**config.mk**
```make
export PLATFORM = asap7
export DESIGN_NAME = keypad_scan_debounce
export DESIGN_NICKNAME = d
export VERILOG_FILES = /design/src/rtl/keypad_scan_debounce.sv
export SDC_FILE = /design/constraint.sdc
export NUM_CORES = 1
export LEC_CHECK = 0
export BUFFER_PORTS_ARGS = -buffer_cell BUFx4_ASAP7_75t_R
export CAP_MARGIN = 10
export CORE_ASPECT_RATIO = 0.75
export CORE_MARGIN = 1
export CORE_UTILIZATION = 45
export CORNER = BC
export CTS_CLUSTER_SIZE = 14
export DETAILED_ROUTE_END_ITERATION = 16
export HOLD_SLACK_MARGIN = 2.0
export PLACE_DENSITY = 0.76
export SYNTH_ARGS = -nofsm -noshare
export SYNTH_HDL_FRONTEND = slang
export SYNTH_SLANG_ARGS = --single-unit
```
**constraint.sdc**
```tcl
# times in ps, capacitances in fF
create_clock -name clk -period 690 [get_ports clk]
set_input_delay 103.5 -clock clk [delete_from_list [all_inputs] [get_ports clk]]
set_output_delay 103.5 -clock clk [all_outputs]
set_load 1 [all_outputs]
```
**src/rtl/keypad_scan_debounce.sv**
```systemverilog
// Purpose: 4x4 keypad row scanner with single-key press/release debounce; emits key_valid + key_code.
// Latency: a press is reported one cycle after the DEBOUNCE_CNT-th consecutive matching dwell sample.
// Backpressure: none; key_valid is a one-cycle pulse that the hit checker must take when it appears.
// Optional auto-repeat while a key is held is compiled in with `define KEYPAD_AUTOREPEAT_EN.
module keypad_scan_debounce #(
  parameter int SCAN_DIV      = 250000,
  parameter int DEBOUNCE_CNT  = 3,
  parameter int REPEAT_DWELLS = 50
) (
  input  logic       clk,
  input  logic       rst,
  input  logic       enable,
  input  logic [3:0] keypadCol,
  output logic [3:0] keypadRow,
  output logic       key_valid,
  output logic [3:0] key_code,
  output logic       key_held
);

  localparam int CNT_W   = (SCAN_DIV > 1) ? $clog2(SCAN_DIV) : 1;
  localparam int MATCH_W = $clog2(DEBOUNCE_CNT + 1);
  localparam logic [CNT_W-1:0]   CNT_LAST   = CNT_W'(SCAN_DIV - 1);
  localparam logic [MATCH_W-1:0] MATCH_DONE = MATCH_W'(DEBOUNCE_CNT);

  // A dwell shorter than 2 cycles or a debounce depth below 2 breaks the sample/match accounting.
  if (SCAN_DIV < 2 || DEBOUNCE_CNT < 2 || REPEAT_DWELLS < 1) begin : g_param_check
    $error("keypad_scan_debounce: SCAN_DIV>=2, DEBOUNCE_CNT>=2, REPEAT_DWELLS>=1 required");
  end

  typedef enum logic [1:0] {SCAN, DEBOUNCE, PRESSED, RELEASE} state_t;

  state_t               state_q, state_d;
  logic [CNT_W-1:0]     cnt_q, cnt_d;
  logic [1:0]           row_q, row_d;
  logic [1:0]           col_q, col_d;
  logic [MATCH_W-1:0]   match_q, match_d;
  logic                 key_valid_q, key_valid_d;
  logic [3:0]           key_code_q, key_code_d;
  logic                 key_held_q, key_held_d;

  logic                 sample;
  logic                 col_one;
  logic [1:0]           col_idx;
  logic                 col_match;
  logic                 col_open;
  logic [MATCH_W-1:0]   match_inc;
  logic                 match_full;
  logic                 rep_pulse;

  assign sample     = (cnt_q == CNT_LAST);
  assign col_open   = (keypadCol == 4'b1111);
  assign col_match  = col_one && (col_idx == col_q);
  assign match_inc  = match_q + MATCH_W'(1);
  assign match_full = (match_inc == MATCH_DONE);

  // Decode a single active-low column; ghosting (two or more lows) counts as no key.
  always_comb begin
    col_one = 1'b1;
    col_idx = 2'd0;
    case (keypadCol)
      4'b1110: col_idx = 2'd0;
      4'b1101: col_idx = 2'd1;
      4'b1011: col_idx = 2'd2;
      4'b0111: col_idx = 2'd3;
      default: col_one = 1'b0;
    endcase
  end

  // State register plus all datapath flops; reset aborts everything in the same cycle.
  always_ff @(posedge clk) begin
    if (!rst) begin
      state_q     <= SCAN;
      cnt_q       <= '0;
      row_q       <= 2'd0;
      col_q       <= 2'd0;
      match_q     <= '0;
      key_valid_q <= 1'b0;
      key_code_q  <= 4'd0;
      key_held_q  <= 1'b0;
    end else begin
      state_q     <= state_d;
      cnt_q       <= cnt_d;
      row_q       <= row_d;
      col_q       <= col_d;
      match_q     <= match_d;
      key_valid_q <= key_valid_d;
      key_code_q  <= key_code_d;
      key_held_q  <= key_held_d;
    end
  end

  // Next state: transitions only happen on the sample cycle; disable parks the FSM in SCAN.
  always_comb begin
    state_d = state_q;
    if (!enable) begin
      state_d = SCAN;
    end else if (sample) begin
      case (state_q)
        SCAN:     if (col_one) state_d = DEBOUNCE;
        DEBOUNCE: begin
          if (!col_match)      state_d = SCAN;
          else if (match_full) state_d = PRESSED;
        end
        PRESSED:  if (col_open) state_d = RELEASE;
        RELEASE:  begin
          if (!col_open)       state_d = PRESSED;
          else if (match_full) state_d = SCAN;
        end
        default:  state_d = SCAN;
      endcase
    end
  end

  // Datapath/outputs: dwell counter, row strobe, match counter and the registered key outputs.
  always_comb begin
    cnt_d       = sample ? '0 : cnt_q + CNT_W'(1);
    row_d       = row_q;
    col_d       = col_q;
    match_d     = match_q;
    key_valid_d = 1'b0;
    key_code_d  = key_code_q;
    key_held_d  = key_held_q;
    if (!enable) begin
      // Scanning keeps running so the row strobe is live when the game restarts.
      match_d    = '0;
      key_held_d = 1'b0;
      if (sample) row_d = row_q + 2'd1;
    end else if (sample) begin
      case (state_q)
        SCAN: begin
          if (col_one) begin
            col_d   = col_idx;
            match_d = MATCH_W'(1);
          end else begin
            row_d = row_q + 2'd1;
          end
        end
        DEBOUNCE: begin
          if (!col_match) begin
            match_d = '0;
            row_d   = row_q + 2'd1;
          end else if (match_full) begin
            match_d     = '0;
            key_valid_d = 1'b1;
            key_code_d  = ~{row_q, col_q};
            key_held_d  = 1'b1;
          end else begin
            match_d = match_inc;
          end
        end
        PRESSED: begin
          if (col_open) match_d = MATCH_W'(1);
        end
        RELEASE: begin
          if (!col_open) begin
            match_d = '0;
          end else if (match_full) begin
            match_d    = '0;
            key_held_d = 1'b0;
            row_d      = row_q + 2'd1;
          end else begin
            match_d = match_inc;
          end
        end
        default: match_d = '0;
      endcase
    end
    key_valid_d = key_valid_d | rep_pulse;
  end

`ifdef KEYPAD_AUTOREPEAT_EN
  localparam int REP_W = $clog2(REPEAT_DWELLS + 1);
  localparam logic [REP_W-1:0] REP_LAST = REP_W'(REPEAT_DWELLS - 1);
  logic [REP_W-1:0] rep_q, rep_d;

  // Repeat counter lives only in PRESSED, so every entry into PRESSED starts from zero.
  always_comb begin
    rep_d     = rep_q;
    rep_pulse = 1'b0;
    if (!enable || state_q != PRESSED) begin
      rep_d = '0;
    end else if (sample && !col_open) begin
      if (rep_q == REP_LAST) begin
        rep_d     = '0;
        rep_pulse = 1'b1;
      end else begin
        rep_d = rep_q + REP_W'(1);
      end
    end
  end

  // Repeat counter register.
  always_ff @(posedge clk) begin
    if (!rst) rep_q <= '0;
    else      rep_q <= rep_d;
  end
`else
  assign rep_pulse = 1'b0;
`endif

  assign keypadRow = 4'b1111 ^ (4'b0001 << row_q);
  assign key_valid = key_valid_q;
  assign key_code  = key_code_q;
  assign key_held  = key_held_q;

endmodule

```
Word-level counts from Yosys, hierarchy flattened

Cells that the tools add are included.
W data, S select, Z words.

Register bits after elaboration: 32
Bits in latches: 0
Bits in writable memories: 0
Memory bits (read-only): 0
Input bits: 7
Output and inout bits: 10
Word-level logic and storage cells: 80
Memories: 0

Add/sub/neg operators: 3
Multipliers: 0
Div/mod/pow operators: 0
Order comparisons: 0
Equal/unequal tests: 24
Shift-type cells: 1
Muxes and demuxes: 28
Bitwise logic cells: 3
Reductions and logical operators: 13

Operators by type and width:

| operator                | number |
|---|---|
| $mux W2                 | 17 |
| $add A18 B1 Y18 const B | 1 |
| $eq A18 B18 Y1 const B  | 1 |
| $ne A3 B3 Y1 const B    | 6 |
| $eq A4 B4 Y1 const B    | 4 |
| $pmux W2 S4             | 2 |
| $reduce_and A5 Y1       | 3 |
| $ne A2 B2 Y1 const B    | 6 |
| $pmux W2 S3             | 2 |
| $reduce_and A6 Y1       | 2 |
| $not A4 Y4              | 2 |
| $eq A2 B2 Y1 const B    | 3 |
| $mux W1                 | 6 |
| $add A2 B1 Y2 const B   | 2 |
| $eq A4 B3 Y1 const B    | 1 |
| $ne A4 B1 Y1 const B    | 1 |
| $reduce_and A4 Y1       | 1 |
| $reduce_or A4 Y1        | 1 |
| $shl A1 B2 Y4 const A   | 1 |
| $reduce_and A3 Y1       | 1 |
| $eq A2 B1 Y1 const B    | 1 |
| $eq A2 B2 Y1            | 1 |
| $logic_not A2 Y1        | 1 |
| $pmux W1 S2             | 1 |
| 5 further kinds         | 5 |

Depth between registers and ports, before layout

Gate-level depths: netlist (run 1).

Depth after elaboration: 8
Gate-level depth with buffers: 8
Mapped depth without buffers: 7

Worst setup path after synthesis (run 1)

OpenSTA, ideal clock, no wires.

Kind: input to register
Start: input port keypadCol[2]
End: register key_code_q[0], in the netlist key_code[0]
Library setup time: 15.1 ps
Data arrival time: 283.0 ps
Slack: 392.0 ps
Stages on the path: 8
Path buffers: 1
Path through: BUFx2 INVx1 OR5x1 OA21x2 NAND2x1 AND5x1 AND2x2 OA21x2

Cells in the longest elaborated chain, start to end: 5
Elaborated cells between the ends (all ways): 10

Ends and longest elaborated chain:

| item                                                   | line   | RTL |
|---|---|---|
| from (decl)                                            | 13     | `input logic [3:0] keypadCol,` |
| $eq A4 B3 Y1 / $eq A4 B4 Y1 (equally long branches)    | 60     | `case (keypadCol)` |
| $pmux W2 S3 / $reduce_or A4 Y1 (equally long branches) | -      |  |
| $eq A2 B2 Y1 / $mux W1 (equally long branches)         | 52, 60 |  |
| $logic_and A1 B1 Y1 (*)                                | 52     | `assign col_match = col_one && (col_idx == col_q);` |
| $reduce_and A5 Y1 (no line) (*)                        | -      |  |
| to (signal assigned)                                   | 87     | `key_code_q <= key_code_d;` |
| to (decl)                                              | 38     | `logic [3:0] key_code_q, key_code_d;` |

Mark *: on every way between the ends. The rest lies on a longest branch, timed or not.
A chain may end at the register's enable or synchronous reset.

Worst setup path in the final report (run 1)

Start: register cnt_q[3]
End: register cnt_q[15]

Cells in the longest elaborated chain, start to end: 2
Elaborated cells between the ends (all ways): 3

Ends and longest elaborated chain:

| item                                                                    | line | RTL |
|---|---|---|
| from (decl)                                                             | 33   | `logic [CNT_W-1:0] cnt_q, cnt_d;` |
| from (signal assigned)                                                  | 82   | `cnt_q <= cnt_d;` |
| parallel branches: the longest is 2 deep, another holds $add A18 B1 Y18 | -    |  |

Parallel ways; which one is timed is not known.

==> flow_metrics.py, run 1 <==
metrics = {
    "floorplanning": {
        "io_pins": 17,
        "coreArea_um2": 53.32,
        "fp.dieW_um": 10.64,
        "start_util": 0.4731,
        "row_count": 23,
        "die_h_um": 8.483,
        "die_area_um2": 90.29,
    },
    "clock_network": {
        "hold_buffers": 0,
        "postCtsSetupRepairBufs": 0,
        "h-tree-depth": 2,
        "post_cts_resized": 0,
        "clk_pin_slew_ps": 22,
        "root_buffer": "BUFx2",
        "cts_tree": "done",
        "cts.sinks": 32,
        "cts_buffers": 5,
        "cts_max_path_buffers": 2,
        "insertion_delay_ps": 37,
    },
    "timing": {
        "final_max_slew_viol_count": 0,
        "setup_viol": 0,
        "max_freq_ghz": 3.604,
        "setup_tns_ps": 0,
        "rsz0062_at_grt": "no",
        "hold_violations": 0,
        "min_period_ps": 277.5,
        "maxSlewHeadroom": 0.7731,
        "worst_slew_pin_slew_ps": 72.59,
        "fin_crit_sh": 0.4021,
        "fin_skew_ps": 2.849,
    },
    "min_path": {
        "hold_depth": 2,
        "hold_end": "cnt_q[16]",
        "hp-start": "cnt_q[16]",
        "hp-class": "reg2reg",
    },
    "synth": {
        "synth_nets": 207,
        "syn_area_um2": 25.22,
        "synth_top_area_share": 0.3699,
        "synth_cell_types": 33,
        "synth_area_leaders": "DFFHQNx1 (37%), AND3x1 (9.4%), NAND2x1 (6.2%), OA21x2 (4.0%), AND2x2 (3.8%)",
        "synthFlopType": "DFFHQNx1",
        "yosysWarnings": 1,
        "synth.largest_area_cell": "DFFHQNx1",
        "yosys-top-cells-count": "DFFHQNx1 (32), AND3x1 (27), INVx1 (20), NAND2x1 (18)",
        "async_flop_share": 0,
        "yosysMostFrequentCell": "DFFHQNx1",
        "ys_seq_area_frac": 0.3699,
        "ys_ff_latch": 32,
        "syn-instance-count": 200,
        "syn_avg_cell_area_um2": 0.1261,
    },
    "placed_design": {
        "dp.cells": 254,
        "portBuffers": 16,
        "dpl-instance-area_um2": 27.61,
        "gp_congestion": 0.4752,
        "dp_hpwl_um": 293,
    },
    "grt": {
        "grt_pass1_vias": 1544,
        "grt_usage": 0.05554,
        "grt_pass1_wl_um": 650,
        "grt_max_degree": 16,
        "overflow": 0,
    },
    "critical_path": {
        "critPathRequiredTime_ps": 720,
        "rr_worst_depth": 7,
        "slowest_delay_ps": 48,
        "crit_slowest_cell": "DFFHQNx1",
        "arrival_ps": 307,
        "start_kind": "register",
        "cp-end-kind": "register",
        "reg2reg_to": "cnt_q[15]",
        "path_max_fanout": 5,
        "criticalPathCategory": "reg2reg",
        "r2r-start": "cnt_q[3]",
        "rrSetupSlack_ps": 413,
        "crit_chain": "OR5x2, OR3x2, OR5x1, OR4x2, OR2x6, XOR2x2, AND2x4",
    },
    "drt": {
        "drt-m2-wl_um": 182,
        "first_pass_iters": 3,
        "antenna_violating_nets_post_route": 0,
        "wl_m3_um": 162,
        "highest_layer": "M5",
        "drt_iter0_markers": 46,
        "dr_wl_m4_um": 32,
        "vias_per_cell": 6.732,
        "vias": 1757,
        "wl_um": 393,
        "wire_per_inst_um": 1.506,
        "route.detailed.drc": 0,
    },
    "cells_and_area": {
        "n_fill_cell": 273,
        "postLayoutCellArea_um2": 28.21,
        "nets": 222,
        "diodes": 0,
        "stdcell_count": 261,
        "area_growth_pct": 11.85,
        "drive_gt1_frac": 0.3302,
        "post-route-util": 0.5291,
    },
    "pwr": {
        "p_leak_nw": 19.37,
        "vdd_drop_max_v": 0.001474,
        "cellPowerDensity_nw_per_um2": 4299,
    },
    "job": {
        "drv_cap": 0,
    },
    "outcome": {
        "status": "completed",
    },
}
power by group:
| part | switching, W | internal, W |
|---|---|---|
| clock network | 0.0000236 | 0.0000167 |
| registers | 0.000000763 | 0.0000701 |
| logic | 0.00000508 | 0.00000500 |
| total | 0.0000295 | 0.0000918 |
worst max-delay path by stage:
| stage | from | end | slack (ps) |
|---|---|---|---|
| detailed placement | keypadCol[2] | key_code[1] | 384 |
| global route | cnt_q[0] | cnt_q[15] | 408 |
| CTS | cnt_q[3] | cnt_q[15] | 414 |
| global placement | keypadCol[2] | key_code[1] | 387 |
| finish | cnt_q[3] | cnt_q[15] | 413 |
| floorplan | keypadCol[2] | key_code[0] | 392 |
cells by family after synthesis:
| kind of cell | share of synthesized area |
|---|---|
| xor gates and xnor gates | 0.05780 |
| and+or+nand+nor | 0.3815 |
| AOI/OAI and AO/OA | 0.1329 |
| buffers and inverters | 0.05780 |
| DFF | 0.3699 |
per-stage QoR:
step | worst slack, ps | hold WS (ps) | power [W]
final | 412.5 | 46.48 | 0.0001213
after global routing | 407.8 | 48.68 | 0.0001234
after CTS | 413.6 | 46.42 | 0.0001213
after detailed placement | 384.0 | 46.23 | 0.00008372
after global placement | 387.1 | 45.76 | 0.00008366
after floorplan | 392.0 | 45.03 | 0.00008220
area by class of cell:
class	count	area, um2	share of cell area
well taps	46	1.341	0.04755
multi-input cells	140	14.43	0.5116
repair buffers	16	1.633	0.05788
inverters	20	0.8748	0.03101
clock buffers	7	0.5978	0.02119
flip-flops and latches	32	9.331	0.3307
critical path, delay by kind of cell, from the launching register on:
family        cells  cell delay (ps)
simple gates      6              195
flops             1               48
xor+xnor          1               24
placed cells by master, fill, tap and decap left out, types with 5 or more instances in the layout:
cell type,instances
OA21x2,10
NOR2x1,11
BUFx2,5
AND4x1,8
BUFx4,16
DFFHQNx1,32
AND2x2,11
AND3x1,27
OAI21x1,6
AO21x1,5
NAND2x1,18
INVx1,20
layer usage:
metal	global-route usage	vias to the layer above
M1	-	713
M2	0.1404	959
M3	0.09249	68
M4	0.02311	17
M5	0.01616	0
M6	0	0
M7	0	-
state kept, by name (all words and copies together), names as in the netlist:
| register | count |
|---|---|
| row_q | 2 |
| cnt_q | 18 |
| col_q | 2 |
| match_q | 2 |
| key_held | 1 |
| key_code | 4 |
| state_q | 2 |
| key_valid | 1 |
Power figures use the tool's default switching activity.
==> run 2: changes to the inputs <==
Clock period 690 ps to 290 ps, I/O delays scaled along.
==> run 2 against run 1 <==
Net effect: non-clock buffer count rose by 4; cell count up 1.9%; highest routed layer unchanged; cell area is 2.6% higher; fmax rose by 2.0%; total power rose to 2.8 times the previous value; combinational power rose to 2.6 times the previous value; routed wire length grew 3.3%; setup slack got worse by 390 ps; clock skew is 0.33 ps higher; utilization grew 1.4 points; clock power rose to 3.5 times the previous value.
==> flow_metrics.py, run 2 (same netlist as run 1, synthesis figures left out) <==
metrics = {
    "pwr": {
        "vdd_drop_max_v": 0.006199,
        "p_leak_nw": 20.23,
        "cellPowerDensity_nw_per_um2": 11620,
    },
    "timing": {
        "hold_violations": 0,
        "fin_crit_sh": 0.9378,
        "setup_tns_ps": 0,
        "max_freq_ghz": 3.677,
        "rsz0062_at_grt": "no",
        "final_max_slew_viol_count": 0,
        "worst_slew_pin_slew_ps": 70.22,
        "maxSlewHeadroom": 0.7806,
        "setup_viol": 0,
        "fin_skew_ps": 3.179,
        "min_period_ps": 272.0,
    },
    "critical_path": {
        "path_max_fanout": 5,
        "criticalPathCategory": "reg2reg",
        "cp-end-kind": "register",
        "arrival_ps": 304,
        "critPathRequiredTime_ps": 322,
        "start_kind": "register",
    },
    "cells_and_area": {
        "diodes": 0,
        "area_growth_pct": 14.80,
        "largest_register": "cnt_q",
        "final_cell_mix": "DFFHQNx1 (32), AND3x1 (27), INVx1 (20)",
        "largest_reg_flops": 18,
        "final_common_cell": "DFFHQNx1",
        "nets": 226,
        "postLayoutCellArea_um2": 28.96,
        "drive_gt1_frac": 0.3455,
    },
    "drt": {
        "vias_per_cell": 6.485,
        "drt_iter0_markers": 56,
        "antenna_violating_nets_post_route": 0,
        "route.detailed.drc": 0,
        "first_pass_iters": 4,
        "vias": 1725,
        "wl_um": 406,
        "wire_per_inst_um": 1.526,
    },
    "placed_design": {
        "dp_hpwl_um": 300.5,
        "portBuffers": 16,
        "gp_congestion": 0.5000,
        "dpl-instance-area_um2": 27.96,
    },
    "grt": {
        "grt_max_degree": 16,
        "grt_pass1_wl_um": 671,
        "grt_pass1_vias": 1562,
        "overflow": 0,
        "grt_usage": 0.05881,
    },
    "floorplanning": {
        "start_util": 0.4731,
        "die_h_um": 8.483,
        "coreArea_um2": 53.32,
        "fp.dieW_um": 10.64,
        "io_pins": 17,
        "die_area_um2": 90.29,
        "row_count": 23,
    },
    "outcome": {
        "status": "completed",
    },
    "clock_network": {
        "hold_buffers": 0,
        "post_cts_resized": 0,
        "cts_buffers": 5,
        "clk_pin_slew_ps": 23,
        "postCtsSetupRepairBufs": 0,
        "insertion_delay_ps": 38,
        "h-tree-depth": 2,
        "cts_tree": "done",
        "cts.sinks": 32,
        "cts_max_path_buffers": 2,
        "root_buffer": "BUFx2",
    },
    "job": {
        "drv_cap": 0,
    },
    "min_path": {
        "hp-class": "in2reg",
    },
}
run 2: metrics by stage:
step                hold slack, ps  setup WS [ps]  std cells    util  total power, W
CTS                          26.97          19.15        266  0.5431       0.0003378
global placement             46.63          18.70        258  0.5245       0.0002003
finish                       28.28          18.05        266  0.5431       0.0003366
global route                 26.69          14.55        266  0.5431       0.0003447
floorplan                    42.96          19.80        200       -       0.0001956
detailed placement           46.72          16.51        258  0.5245       0.0002005
run 2: metal layers:
metal,part of all wire,routed length (um),track usage,up-vias
M1,-,-,-,722
M4,0.099,40,0.02583,20
M5,0.027,11,0.02008,0
M3,0.43,175,0.1037,85
M7,0,0,0,-
M6,0,0,0,0
M2,0.44,178,0.1386,898
run 2: cell type report:
class / instances / area [um2]
Fill cell: 274 / 24.36
Multi-Input combinational cell: 140 / 14.43
Sequential cell: 32 / 9.331
Timing Repair Buffer: 20 / 1.983
Tap cell: 46 / 1.341
Clock buffer: 8 / 0.9914
Inverter: 20 / 0.8748
run 2: power breakdown:
| group | total, W | internal, W | switching (W) |
|---|---|---|---|
| registers | 0.000167 | 0.000167 | 0.000000817 |
| clock network | 0.000143 | 0.0000815 | 0.0000613 |
| logic | 0.0000263 | 0.0000131 | 0.0000132 |
| total | 0.000337 | 0.000261 | 0.0000754 |
run 2: critical path: stages (launching register included):
cell	delay (ps)
DFFHQNx1	46
OR5x2	45
OR3x2	32
OR5x1	43
OR4x2	39
OR2x6	22
XOR2x2	24
AND2x4	13
run 2: final timing paths:
kind | slack (ps) | to | depth (start not counted) | start
min | 28 | cnt_q[1] | 2 | rst
min reg2reg | 48 | cnt_q[16] | 2 | cnt_q[16]
max reg2reg | 18 | cnt_q[15] | 7 | cnt_q[2]
max | 18 | cnt_q[15] | 7 | cnt_q[2]
==> run 3: changes to the inputs <==
Settings changed: PLACE_DENSITY 0.76 to 0.67, SETUP_SLACK_MARGIN set to 50.0.
==> run 3 against run 2 <==
Net effect: cell area up 2.5%; largest cell class unchanged; utilization up 1.4 points; die area did not move; highest routed layer unchanged; sequential power about the same.
==> flow_metrics.py, run 3 (same netlist as run 1, synthesis figures left out) <==
metrics = {
    "outcome": {
        "status": "completed",
    },
    "drt": {
        "vias": 1789,
        "wl_um": 441,
        "route.detailed.drc": 0,
        "drt_iter0_markers": 31,
        "wire_per_inst_um": 1.615,
        "antenna_violating_nets_post_route": 0,
        "first_pass_iters": 4,
        "vias_per_cell": 6.553,
    },
    "critical_path": {
        "cp-end-kind": "register",
        "rrSetupSlack_ps": 48,
        "start_kind": "register",
        "criticalPathCategory": "reg2reg",
        "path_max_fanout": 4,
        "critPathRequiredTime_ps": 321,
        "arrival_ps": 273,
    },
    "clock_network": {
        "cts_tree": "done",
        "insertion_delay_ps": 38,
        "root_buffer": "BUFx2",
        "cts_max_path_buffers": 2,
        "h-tree-depth": 2,
        "cts.sinks": 32,
        "cts_buffers": 5,
        "clk_pin_slew_ps": 26,
    },
    "floorplanning": {
        "fp.dieW_um": 10.64,
        "die_h_um": 8.483,
        "io_pins": 17,
        "coreArea_um2": 53.32,
        "start_util": 0.4731,
        "die_area_um2": 90.29,
        "row_count": 23,
    },
    "timing": {
        "rsz0062_at_grt": "yes",
        "final_max_slew_viol_count": 0,
        "max_freq_ghz": 4.140,
        "setup_tns_ps": 0,
        "hold_violations": 0,
        "fin_crit_sh": 0.8329,
        "setup_viol": 0,
        "maxSlewHeadroom": 0.7736,
        "min_period_ps": 241.5,
        "worst_slew_pin_slew_ps": 72.43,
        "fin_skew_ps": 3.549,
        "layout_setup_ws_ps": 48.46,
    },
    "placed_design": {
        "portBuffers": 16,
        "gp_congestion": 0.5229,
        "dp_slack_ps": 20.17,
        "dp_hpwl_um": 328,
    },
    "pwr": {
        "total_power_w": 0.0003520,
        "p_leak_nw": 21.46,
        "vdd_drop_max_v": 0.003901,
        "cellPowerDensity_nw_per_um2": 11860,
    },
    "cells_and_area": {
        "final_common_cell": "DFFHQNx1",
        "drive_gt1_frac": 0.3656,
        "largest_register": "cnt_q",
        "area_growth_pct": 17.69,
        "diodes": 0,
        "largest_reg_flops": 18,
        "nets": 233,
        "n_fill_cell": 270,
        "final_cell_mix": "DFFHQNx1 (32), AND3x1 (27), INVx1 (20)",
    },
    "grt": {
        "overflow": 0,
        "grt_pass1_vias": 1691,
        "grt_usage": 0.06344,
        "grt_pass1_wl_um": 731,
        "grt_max_degree": 16,
    },
    "job": {
        "drv_cap": 0,
    },
    "min_path": {
        "hp-class": "in2reg",
    },
}
==> run 3: where the power goes <==
part,switching (W),internal (W)
clock,0.0000636,0.0000940
sequential,0.000000700,0.000167
combinational,0.0000136,0.0000134
==> run 3: final cells by class <==
cell class	instances	area (um2)	share of cell area
multi-input cells	140	14.43	0.4862
flip-flops and latches	32	9.331	0.3143
repair buffers	27	2.595	0.08743
well taps	46	1.341	0.04519
clock buffers	7	1.035	0.03487
inverters	20	0.8748	0.02947
clock inverters	1	0.07290	0.002456
==> run 3: critical path, cell delays in order, from the launching register on <==
cell	delay, ps
DFFHQNx1	41
OR5x2	43
OR3x2	27
OR5x1	29
OR4x2	35
OR2x6	21
XOR2x2	24
AND2x4	13
==> run 3: path summary, 6_finish.rpt <==
kind,from,to,cells after the start
setup / recovery,cnt_q[2],cnt_q[15],7
hold / removal,rst,cnt_q[2],2
setup reg to reg,cnt_q[2],cnt_q[15],7
hold reg to reg,cnt_q[12],cnt_q[13],2
==> run 3: per-layer routing <==
metal / track usage / routed length [um]
M5: 0.02057 / 14
M3: 0.1230 / 207
M4: 0.02084 / 30
M2: 0.1443 / 189
M6: 0 / 0
M7: 0 / 0
==> run 3: timing repair <==
| action | CTS | global route |
|---|---|---|
| pin swaps | 5 | 4 |
| gates resized for setup | 0 | 0 |
| setup endpoints to repair | 3 | 2 |
| setup buffers | 6 | 2 |
| endpoints found under the hold margin | 0 | 0 |
| hold buffers | 0 | 0 |
==> run 3: per-stage QoR <==
stage,hold slack (ps),utilization,instances,area [um2]
3_5_place_dp,47.13,0.5228,257,27.88
5_1_grt,26.66,0.5567,273,29.68
4_1_cts,27.24,0.5535,271,29.51
6_report,28.20,0.5567,273,29.68
3_3_place_gp,46.17,0.5228,257,27.88
2_1_floorplan,42.96,-,200,25.22
